--- config.mk ---
export PLATFORM = ihp-sg13g2
export DESIGN_NAME = sm4_tau_serial
export DESIGN_NICKNAME = d
export VERILOG_FILES = /design/src/rtl/sm4_tau_serial.sv
export SDC_FILE = /design/constraint.sdc
export NUM_CORES = 1
export LEC_CHECK = 0
export ABC_AREA = 0
export BUFFER_PORTS_ARGS = -buffer_cell sg13g2_buf_2
export CAP_MARGIN = 20
export CORE_MARGIN = 20
export CORE_UTILIZATION = 53
export CTS_BUF_LIST = sg13g2_buf_4 sg13g2_buf_8
export DETAILED_ROUTE_END_ITERATION = 16
export HOLD_SLACK_MARGIN = 0.02
export PLACE_DENSITY = 0.73
export SKIP_CTS_REPAIR_TIMING = 1
export SLEW_MARGIN = 20
export SYNTH_ARGS = -nofsm -noshare
export SYNTH_HDL_FRONTEND = slang
export SYNTH_SLANG_ARGS = --single-unit
--- constraint.sdc ---
create_clock -name i_clk -period 2.15 [get_ports i_clk]
set_input_delay 0.1075 -clock i_clk [delete_from_list [all_inputs] [get_ports i_clk]]
set_output_delay 0.1075 -clock i_clk [all_outputs]
set_load 0.05 [all_outputs]
--- src/rtl/sm4_tau_serial.sv ---
// SM4 tau (S-box layer) driver: serialises a 32-bit word through one shared byte S-box,
// gathers the substituted bytes in order and applies L (round) or L' (key schedule).
module sm4_tau_serial #(
  parameter int SBOX_TIMEOUT = 15
) (
  input  logic        i_clk,
  input  logic        i_rst,
  input  logic        i_valid,
  output logic        o_ready,
  input  logic [31:0] i_data,
  input  logic        i_key_mode,
  output logic [7:0]  o_sb_data,
  output logic        o_sb_valid,
  input  logic [7:0]  i_sb_data,
  input  logic        i_sb_valid,
  output logic        o_valid,
  input  logic        i_ready,
  output logic [31:0] o_data,
  output logic        o_err
);

  typedef enum logic [1:0] {IDLE, ISSUE, WAIT, OUT} state_t;

  localparam logic [7:0] TMO_LAST = 8'(SBOX_TIMEOUT - 1);

  function automatic logic [31:0] rotl(input logic [31:0] x, input int n);
    return (x << n) | (x >> (32 - n));
  endfunction

  function automatic logic [31:0] l_xform(input logic [31:0] b);
    return b ^ rotl(b, 2) ^ rotl(b, 10) ^ rotl(b, 18) ^ rotl(b, 24);
  endfunction

  function automatic logic [31:0] lp_xform(input logic [31:0] b);
    return b ^ rotl(b, 13) ^ rotl(b, 23);
  endfunction

  state_t            state_q, state_d;
  logic [3:0][7:0]   word_q, word_d;
  logic              mode_q, mode_d;
  logic [2:0]        iss_cnt_q, iss_cnt_d;
  logic [2:0]        rsp_cnt_q, rsp_cnt_d;
  logic [3:0][7:0]   b_q, b_d;
  logic [7:0]        tmo_cnt_q, tmo_cnt_d;
  logic [7:0]        sb_data_q, sb_data_d;
  logic              sb_valid_q, sb_valid_d;
  logic              valid_q, valid_d;
  logic [31:0]       data_q, data_d;
  logic              err_q, err_d;

  logic [3:0][7:0]   b_merged;
  logic [1:0]        slot;
  logic              rsp_fire;

  // Responses arrive in issue order, so the response count alone picks the byte slot.
  assign slot     = 2'd3 - rsp_cnt_q[1:0];
  assign rsp_fire = i_sb_valid && (state_q == ISSUE || state_q == WAIT);

  for (genvar gi = 0; gi < 4; gi++) begin : g_merge
    assign b_merged[gi] = (slot == 2'(gi)) ? i_sb_data : b_q[gi];
  end

  always_comb begin
    state_d    = state_q;
    word_d     = word_q;
    mode_d     = mode_q;
    iss_cnt_d  = iss_cnt_q;
    rsp_cnt_d  = rsp_cnt_q;
    b_d        = b_q;
    tmo_cnt_d  = tmo_cnt_q;
    sb_data_d  = sb_data_q;
    sb_valid_d = sb_valid_q;
    valid_d    = valid_q;
    data_d     = data_q;
    err_d      = err_q;

    case (state_q)
      IDLE: begin
        if (i_valid) begin
          word_d     = i_data;
          mode_d     = i_key_mode;
          iss_cnt_d  = 3'd1;
          rsp_cnt_d  = 3'd0;
          tmo_cnt_d  = 8'd0;
          sb_valid_d = 1'b1;
          sb_data_d  = i_data[31:24];
          state_d    = ISSUE;
        end
      end
      ISSUE: begin
        if (iss_cnt_q == 3'd4) begin
          sb_valid_d = 1'b0;
          sb_data_d  = 8'd0;
          state_d    = WAIT;
        end else begin
          sb_data_d = word_q[2'd3 - iss_cnt_q[1:0]];
          iss_cnt_d = iss_cnt_q + 3'd1;
        end
      end
      WAIT: begin
        if (!i_sb_valid) begin
          if (tmo_cnt_q == TMO_LAST) begin
            err_d   = 1'b1;
            state_d = IDLE;
          end else begin
            tmo_cnt_d = tmo_cnt_q + 8'd1;
          end
        end
      end
      OUT: begin
        if (i_ready) begin
          valid_d = 1'b0;
          state_d = IDLE;
        end
      end
      default: state_d = IDLE;
    endcase

    // Response capture overrides the per-state decisions; the 4th byte finishes the word.
    if (rsp_fire) begin
      b_d       = b_merged;
      rsp_cnt_d = rsp_cnt_q + 3'd1;
      tmo_cnt_d = 8'd0;
      if (rsp_cnt_q == 3'd3) begin
        data_d     = mode_q ? lp_xform(b_merged) : l_xform(b_merged);
        valid_d    = 1'b1;
        sb_valid_d = 1'b0;
        sb_data_d  = 8'd0;
        state_d    = OUT;
      end
    end
  end

  always_ff @(posedge i_clk or negedge i_rst) begin
    if (!i_rst) begin
      state_q    <= IDLE;
      word_q     <= '0;
      mode_q     <= 1'b0;
      iss_cnt_q  <= 3'd0;
      rsp_cnt_q  <= 3'd0;
      b_q        <= '0;
      tmo_cnt_q  <= 8'd0;
      sb_data_q  <= 8'd0;
      sb_valid_q <= 1'b0;
      valid_q    <= 1'b0;
      data_q     <= 32'd0;
      err_q      <= 1'b0;
    end else begin
      state_q    <= state_d;
      word_q     <= word_d;
      mode_q     <= mode_d;
      iss_cnt_q  <= iss_cnt_d;
      rsp_cnt_q  <= rsp_cnt_d;
      b_q        <= b_d;
      tmo_cnt_q  <= tmo_cnt_d;
      sb_data_q  <= sb_data_d;
      sb_valid_q <= sb_valid_d;
      valid_q    <= valid_d;
      data_q     <= data_d;
      err_q      <= err_d;
    end
  end

  assign o_ready    = (state_q == IDLE);
  assign o_sb_data  = sb_data_q;
  assign o_sb_valid = sb_valid_q;
  assign o_valid    = valid_q;
  assign o_data     = data_q;
  assign o_err      = err_q;

endmodule

==> results.yml, run 1 <==
place:
  post-place-ws_ns: 0.425
  dp_hpwl_mm: 28.4
  io_buffers: 89
  globalplace.congestion: 0.548
critical_path:
  crit_fanout: 8
  critical_path.endpoint_type: "flop"
  regToRegEndpoint: "o_data[0]"
  crit_arrival_ns: 1.96
  r2r_start: "rsp_cnt_q[1]"
  rrSetupSlack_ns: 0.37
  r2r_cells: 8
  cp-start-kind: "flop"
  criticalPathCategory: "flop to flop"
  cp.required_ns: 2.33
timing:
  worst_pin_slew_ns: 0.511
  finClkSkew_ns: 0.0104
  final-hold-violation-count: 0
  max_freq_mhz: 561
  rsz0062_at_grt: "false"
  period_share_pct: 82.8
  slew-limit-headroom_pct: 79.6
  setup_viol: 0
  period_needed_ns: 1.78
  maxSlewViolCount: 0
  fanout_violations: 1
  worst_slack_ns: 0.369
  tns_ns: 0
floorplanning:
  initial_core_util_pct: 54.7
  die_area_um2: 48000
  die_w_um: 219
  taps: 0
  boundaryPins: 90
  coreArea_um2: 31000
  core.rowCount: 46
  die_height_um: 219
grt:
  grt-ovfl-total: 0
  grt_pass1_wl_mm: 55.8
  grt_util_all_layers_pct: 10.1
  first_global_vias: 7941
  grt_max_degree: 17
  antenna_found_initial: 0
cells_and_area:
  nets: 1229
  area_growth_pct: 12.8
  antennaDiodeCount: 0
  drive_above_1_share_pct: 12.7
detailed_routing:
  drt-initial-drc-count: 519
  vias: 8010
  drt_wl_total_mm: 38.3
  drc_errors: 0
  detail-route-antenna-nets: 0
  wl_per_cell_um: 32.3
  drt-vias-per-instance: 6.76
  firstDrtPassIters: 5
clock_network:
  cts-root-buf: "buf_8"
  clk_latency_ns: 0.30
  cts_buffer_depth: 3
  cts.clk_slew.worst_paths_ns: 0.02
  clock_sinks: 124
  cts_tree: "done"
  cts_buffers: 49
  htreeDepth: 5
synthesis:
  synth_top_area_share_pct: 35.7
  ys_top_cells_by_count: "mux2_1 (149), xnor2_1 (126), dfrbpq_1 (124)"
  syn_inst: 1001
  ys.flop_type: "dfrbpq_1"
  synth_area_per_cell_um2: 17.0
  synth_fp_nets: 1047
  yosysTopAreaCell: "dfrbpq_1"
  syn_area_um2: 17000
  synthTopCellsByArea: "dfrbpq_1 (36%), mux2_1 (16%), xnor2_1 (11%)"
  yosys.cell_types.count: 34
  yosysWarnings: 1
  ys_seq_area_share_pct: 35.7
  synth-seq-cells: 124
  synth_most_common_cell: "mux2_1"
run_status:
  status: "complete, but fails checks"
  failed_checks: "fanout limit"
hold_path:
  min_to: "b_q[28]"
  worstHoldStart: "i_sb_data[4]"
  min_path_type: "primary input to flop"
  holdPathStages: 2
power:
  powerDensity_nw_per_um2: 816
  irDropWorstVdd_uv: 30400
  p_leak_nw: 888
job:
  drv_cap: 0
==> per-stage QoR <==
| stage | utilization [%] | area, µm² | std cells | power, mW | hold slack (ns) |
|---|---|---|---|---|---|
| floorplan | - | 17000 | 1001 | 11.3 | 0.203 |
| global placement | 56.2 | 17400 | 1099 | 12.8 | 0.271 |
| detailed placement | 56.2 | 17400 | 1099 | 12.9 | 0.278 |
| finish | 61.7 | 19200 | 1185 | 15.6 | 0.0583 |
| CTS | 60.0 | 18600 | 1152 | 15.4 | -0.0394 |
| global route | 61.7 | 19200 | 1185 | 16.4 | 0.0313 |
==> layout by cell type, fill, tap and decap left out, drive strengths merged, types with 9 or more instances in the layout <==
master and n:
a21o 10, a21oi 17, a221oi 20, a22oi 34, and2 10, buf 266, dfrbpq 124, dlygate4sd3 33
inv 20, mux2 149, mux4 9, nand2 64, nand3 35, nand4 22, nor2 61, nor3 22
o21ai 48, or4 12, xnor2 126, xor2 55
==> state kept, by name (all words and copies together), names as in the netlist <==
signal	cells
b_q	32
iss_cnt_q	3
mode_q	1
o_data	32
o_err	1
o_sb_data	8
o_sb_valid	1
o_valid	1
rsp_cnt_q	3
state_q	2
tmo_cnt_q	8
word_q	32
==> layer usage <==
layer   global-route usage, %  vias to the layer above  wire, µm
Metal1                      -                     3947         -
Metal2                   23.5                     3814     18700
Metal3                   17.5                      243     18000
Metal4                 0.0184                        6      1470
Metal5                      0                        -        48
==> layout make-up <==
cell class                 count  area, µm²
clock buffer                  49       1160
clock inverter                 4       21.8
fill                        1514      11900
inverter                      16       87.1
multi-input combinational    742       9520
sequential                   124       6070
timing repair buffer         250       2310
==> worst max path at each step <==
stage,endpoint,startpoint
after floorplan,o_data[31],rsp_cnt_q[0]
after global placement,o_data[6],rsp_cnt_q[0]
after detailed placement,o_data[6],rsp_cnt_q[0]
after CTS,o_data[25],rsp_cnt_q[0]
after global routing,o_data[6],rsp_cnt_q[0]
final,o_data[0],rsp_cnt_q[1]
==> logic make-up after synthesis <==
| group | after synthesis | share of synthesized area, % |
|---|---|---|
| flip-flops | 124 | 35.7 |
| buffers and inverters | 135 | 8.25 |
| AO/OA/AOI/OAI | 129 | 8.10 |
| XOR/XNOR | 181 | 15.5 |
| AND/OR/NAND/NOR | 274 | 14.5 |
| multiplexers | 158 | 17.9 |
==> power breakdown <==
group          switching, mW  total, mW  internal [mW]
combinational           4.37       7.90           3.53
sequential             0.697       5.23           4.53
clock                  0.851       2.52           1.67
total                   5.91       15.6           9.73
==> critical path, cell delays in order (launching register included) <==
cell	delay, ns
dfrbpq_1	0.22
buf_2	0.14
buf_1	0.17
buf_1	0.15
mux2_1	0.18
o21ai_1	0.41
xnor2_1	0.20
nand3_1	0.12
nand3b_1	0.06
Note: power is estimated with default switching activity, not from simulation.
==> run 2: changes to the inputs <==
ABC_AREA = 1   (was 0)
PLACE_DENSITY = 0.74   (was 0.73)
clock period = 1.65 ns   (was 2.15 ns; I/O delays follow)
==> results.yml, run 2 <==
synthesis:
  synth_area_per_cell_um2: 14.2
  synth_top_area_share_pct: 39.1
  yosys.cell_types.count: 32
  yosysTopAreaCell: "dfrbpq_1"
  synth_fp_nets: 1136
  yosysWarnings: 1
  syn_inst: 1090
  ys_top_cells_by_count: "nand2_1 (272), dfrbpq_1 (124), a21oi_1 (117)"
  synthTopCellsByArea: "dfrbpq_1 (39%), nand2_1 (13%), xnor2_1 (9.3%)"
  ys.flop_type: "dfrbpq_1"
  ys_seq_area_share_pct: 39.1
  syn_area_um2: 15500
  synth-seq-cells: 124
  synth_most_common_cell: "nand2_1"
floorplanning:
  die_height_um: 211
  core.rowCount: 44
  initial_core_util_pct: 54.6
  taps: 0
  die_area_um2: 44600
  coreArea_um2: 28400
  die_w_um: 211
  boundaryPins: 90
timing:
  period_needed_ns: 1.54
  maxSlewViolCount: 0
  slew-limit-headroom_pct: 78.9
  finClkSkew_ns: 0.0102
  final-hold-violation-count: 0
  worst_slack_ns: 0.114
  max_freq_mhz: 651
  fanout_violations: 1
  period_share_pct: 93.1
  hold_slack_ns: 0.0293
  setup_viol: 0
  worst_pin_slew_ns: 0.528
run_status:
  status: "complete, but fails checks"
  failed_checks: "fanout limit"
cells_and_area:
  layout_commonest_cell: "nand2_1"
  final_cell_mix: "nand2_1 (264), dfrbpq_1 (124), a21oi_1 (117)"
  antennaDiodeCount: 0
  drive_above_1_share_pct: 17.8
  nFillCells: 1437
  area_growth_pct: 18.0
  nets: 1382
  final_util_pct: 64.5
  stdcell_area_um2: 18300
grt:
  grtUsagemetal2_pct: 26.7
  first_global_vias: 7946
  antenna_found_initial: 0
  grt_util_metal4_pct: 0.446
  grt_max_degree: 17
  grt_util_all_layers_pct: 10.6
  grt_util_metal3_pct: 16.5
  grt-ovfl-total: 0
  grt_pass1_wl_mm: 54.4
  top_usage_layer: "Metal2"
detailed_routing:
  vias: 8459
  drc_errors: 0
  wl_per_cell_um: 28.1
  metal2_length_mm: 18.9
  drt-initial-drc-count: 502
  firstDrtPassIters: 5
  detail-route-antenna-nets: 0
  wl_metal3_mm: 15.7
  drt_wl_total_mm: 37.6
  drt-vias-per-instance: 6.32
  wl_metal4_mm: 2.94
critical_path:
  crit_fanout: 8
  cp.required_ns: 1.83
  crit_arrival_ns: 1.71
  cp_slowest_cell: "dfrbpq_1"
  cp-start-kind: "flop"
  max_stage_delay_ns: 0.24
  path_cells: "buf_8, nand2_2, buf_1, nand2_1, nand2_1, buf_4, xnor2_1, nand2b_1, a21oi_1, a21oi_1"
  criticalPathCategory: "flop to flop"
  critical_path.endpoint_type: "flop"
place:
  placed_area_um2: 16400
  post-place-ws_ns: 0.0579
  io_buffers: 89
  globalplace.congestion: 0.527
  dp_hpwl_mm: 28.0
clock_network:
  cts-root-buf: "buf_8"
  clock_sinks: 124
  cts.clk_slew.worst_paths_ns: 0.02
  cts_buffer_depth: 3
  cts_buffers: 49
  clk_latency_ns: 0.30
  htreeDepth: 5
  cts_tree: "done"
hold_path:
  min_path_type: "primary input to async pin"
job:
  drv_cap: 0
-- run 2: cell types whose count changed after synthesis, moves of 17 or more --
cell / before / now
buf_1: 56 / 17
nor3_1: 22 / 5
o21ai_1: 48 / 23
nand2_2: 1 / 35
nand3_1: 35 / 98
mux2_1: 149 / 34
nand2_1: 63 / 272
xor2_1: 55 / 12
a21oi_1: 17 / 117
nand4_1: 22 / 2
xnor2_1: 126 / 99
inv_1: 16 / 61
-- run 2: metal layers --
metal	vias up	part of all wire [%]
Metal5	-	0.096
Metal3	384	42
Metal1	4159	-
Metal4	7	7.8
Metal2	3909	50
-- run 2: worst paths after layout --
path,start,end,slack (ns),cells after the start
max in group asynchronous,i_rst,b_q[29],1.03,4
worst min register to register,o_err,o_err,0.29,1
min in group i_clk,i_ready,o_valid,0.05,4
worst max-delay path,rsp_cnt_q[1],o_data[28],0.11,10
worst min-delay path,i_rst,o_data[17],0.03,1
worst max register to register,rsp_cnt_q[1],o_data[28],0.11,10
-- run 2: metrics by stage --
| stage | instances | TNS, ns |
|---|---|---|
| CTS | 1292 | 0 |
| finish | 1338 | 0 |
| global route | 1338 | -0.0103 |
| global placement | 1239 | 0 |
| floorplan | 1090 | 0 |
| detailed placement | 1239 | 0 |
-- run 2: cell type report --
type | instances | area [µm²] | area share [%]
clock buffer | 49 | 1160 | 6.31
clock inverter | 4 | 21.8 | 0.119
inverter | 65 | 385 | 2.10
multi-input combinational | 830 | 8040 | 43.9
sequential | 124 | 6070 | 33.2
timing repair buffer | 266 | 2650 | 14.5
-- run 2: logic make-up after synthesis --
group	count (synthesis)	share of synthesized area [%]
buf+inv	136	9.29
compound gates	168	10.4
simple gates	517	26.9
xor+xnor	111	10.4
mux	34	3.97
flops	124	39.1
-- run 2: critical path, delay by kind of cell, from the launching register on --
family / cells / cell delay [ns]
buffers and inverters: 3 / 0.39
and+or+nand+nor: 4 / 0.49
DFF: 1 / 0.24
AOI/OAI and AO/OA: 2 / 0.18
xor gates and xnor gates: 1 / 0.11
Power of run 2 is left out: the tool's default activity adds up to more than one toggle a clock period on the data nets, which glitch-free logic cannot reach.
==> run 3: changes to the inputs <==
clock period = 2 ns   (was 1.65 ns; I/O delays follow)
==> results.yml, run 3 (synthesis results as in run 2) <==
run_status:
  status: "complete, but fails checks"
  failed_checks: "fanout limit"
timing:
  worst_pin_slew_ns: 0.495
  max_freq_mhz: 559
  slew-limit-headroom_pct: 80.2
  rsz0062_at_grt: "false"
  setup_viol: 0
  period_share_pct: 89.5
  fanout_violations: 1
  final-hold-violation-count: 0
  tns_ns: 0
  hold_slack_ns: 0.0375
  period_needed_ns: 1.79
  finClkSkew_ns: 0.00767
  maxSlewViolCount: 0
critical_path:
  max_stage_delay_ns: 0.34
  cp_top_family: "simple AND/OR/NAND/NOR gates"
  criticalPathCategory: "flop to flop"
  cp.required_ns: 2.17
  crit_fanout: 8
  r2r_cells: 13
  crit_buf_inv: 3
  crit_arrival_ns: 1.96
  rrSetupSlack_ns: 0.21
  cp_slowest_cell: "nand2_1"
  worst_path_most_repeated_cell: "nand2_1"
  regToRegEndpoint: "o_data[27]"
  path_cells: "buf_2, inv_4, nand2_2, buf_1, nand2_1, nand2_1, nand2_1, nand2_2, nand2_1, nand3b_1, nand2_1, nand2_1, a21oi_1"
  cp-start-kind: "flop"
  critical_path.endpoint_type: "flop"
  r2r_start: "rsp_cnt_q[1]"
grt:
  grt-ovfl-total: 0
  first_global_vias: 7883
  grt_util_all_layers_pct: 10.6
  grt_pass1_wl_mm: 54.3
  antenna_found_initial: 0
  grt_max_degree: 17
hold_path:
  holdPathStages: 4
  worstHoldStart: "i_sb_valid"
  min_to: "tmo_cnt_q[0]"
  min_path_type: "primary input to flop"
floorplanning:
  coreArea_um2: 28400
  boundaryPins: 90
  initial_core_util_pct: 54.6
  die_w_um: 211
  taps: 0
  core.rowCount: 44
  die_area_um2: 44600
  die_height_um: 211
detailed_routing:
  detail-route-antenna-nets: 0
  wl_per_cell_um: 28.4
  firstDrtPassIters: 4
  drt-vias-per-instance: 6.39
  vias: 8313
  drc_errors: 0
  drt_wl_total_mm: 36.9
  drt-initial-drc-count: 698
  wl_metal3_mm: 15.8
  metal2_length_mm: 18.3
  wl_metal4_mm: 2.82
place:
  io_buffers: 89
  dp_hpwl_mm: 27.5
  globalplace.congestion: 0.521
clock_network:
  cts_buffer_depth: 3
  cts.clk_slew.worst_paths_ns: 0.02
  cts-root-buf: "buf_8"
  clock_sinks: 124
  cts_buffers: 49
  clk_latency_ns: 0.30
  htreeDepth: 5
  cts_tree: "done"
cells_and_area:
  nets: 1344
  antennaDiodeCount: 0
  final_cell_mix: "nand2_1 (272), dfrbpq_1 (124), a21oi_1 (117)"
  layout_commonest_cell: "nand2_1"
  drive_above_1_share_pct: 15.2
  area_growth_pct: 14.6
job:
  drv_cap: 0
-- run 3: metrics by stage --
step	utilization (%)	instance area [µm²]	instances	worst slack [ns]
floorplan	-	15500	1090	0.660
global placement	56.6	16100	1214	0.296
detailed placement	56.6	16100	1214	0.284
CTS	60.7	17300	1267	0.259
global route	62.6	17800	1300	0.0576
finish	62.6	17800	1300	0.210
-- run 3: area by class of cell --
cell class	count	area [µm²]
fill	1479	10600
timing repair buffer	228	2150
clock inverter	4	21.8
inverter	65	383
multi-input combinational	830	8010
sequential	124	6070
clock buffer	49	1160
-- run 3: layer usage --
layer	vias up	GRT usage, %	part of all wire, %
Metal5	-	0	0.15
Metal3	384	16.5	43
Metal2	3859	26.5	49
Metal1	4066	-	-
Metal4	4	0.426	7.6
-- run 3: worst max path at each step --
stage / start / end / slack, ns / cells after the start
after detailed placement: rsp_cnt_q[0] / o_data[5] / 0.28 / 10
after floorplan: state_q[0] / word_q[0] / 0.66 / 6
final: rsp_cnt_q[1] / o_data[27] / 0.21 / 13
after global placement: rsp_cnt_q[0] / o_data[29] / 0.30 / 8
after global routing: rsp_cnt_q[0] / o_data[29] / 0.06 / 8
after CTS: rsp_cnt_q[0] / o_data[16] / 0.26 / 9
-- run 3: worst register-to-register path: cells and delay by family (launching register included) --
| kind | cells | stage delay [ns] |
|---|---|---|
| AND/OR/NAND/NOR | 9 | 1.03 |
| AO/OA/AOI/OAI | 1 | 0.08 |
| flip-flops | 1 | 0.19 |
| buffers and inverters | 3 | 0.36 |
Power of run 3 is left out for the same reason.
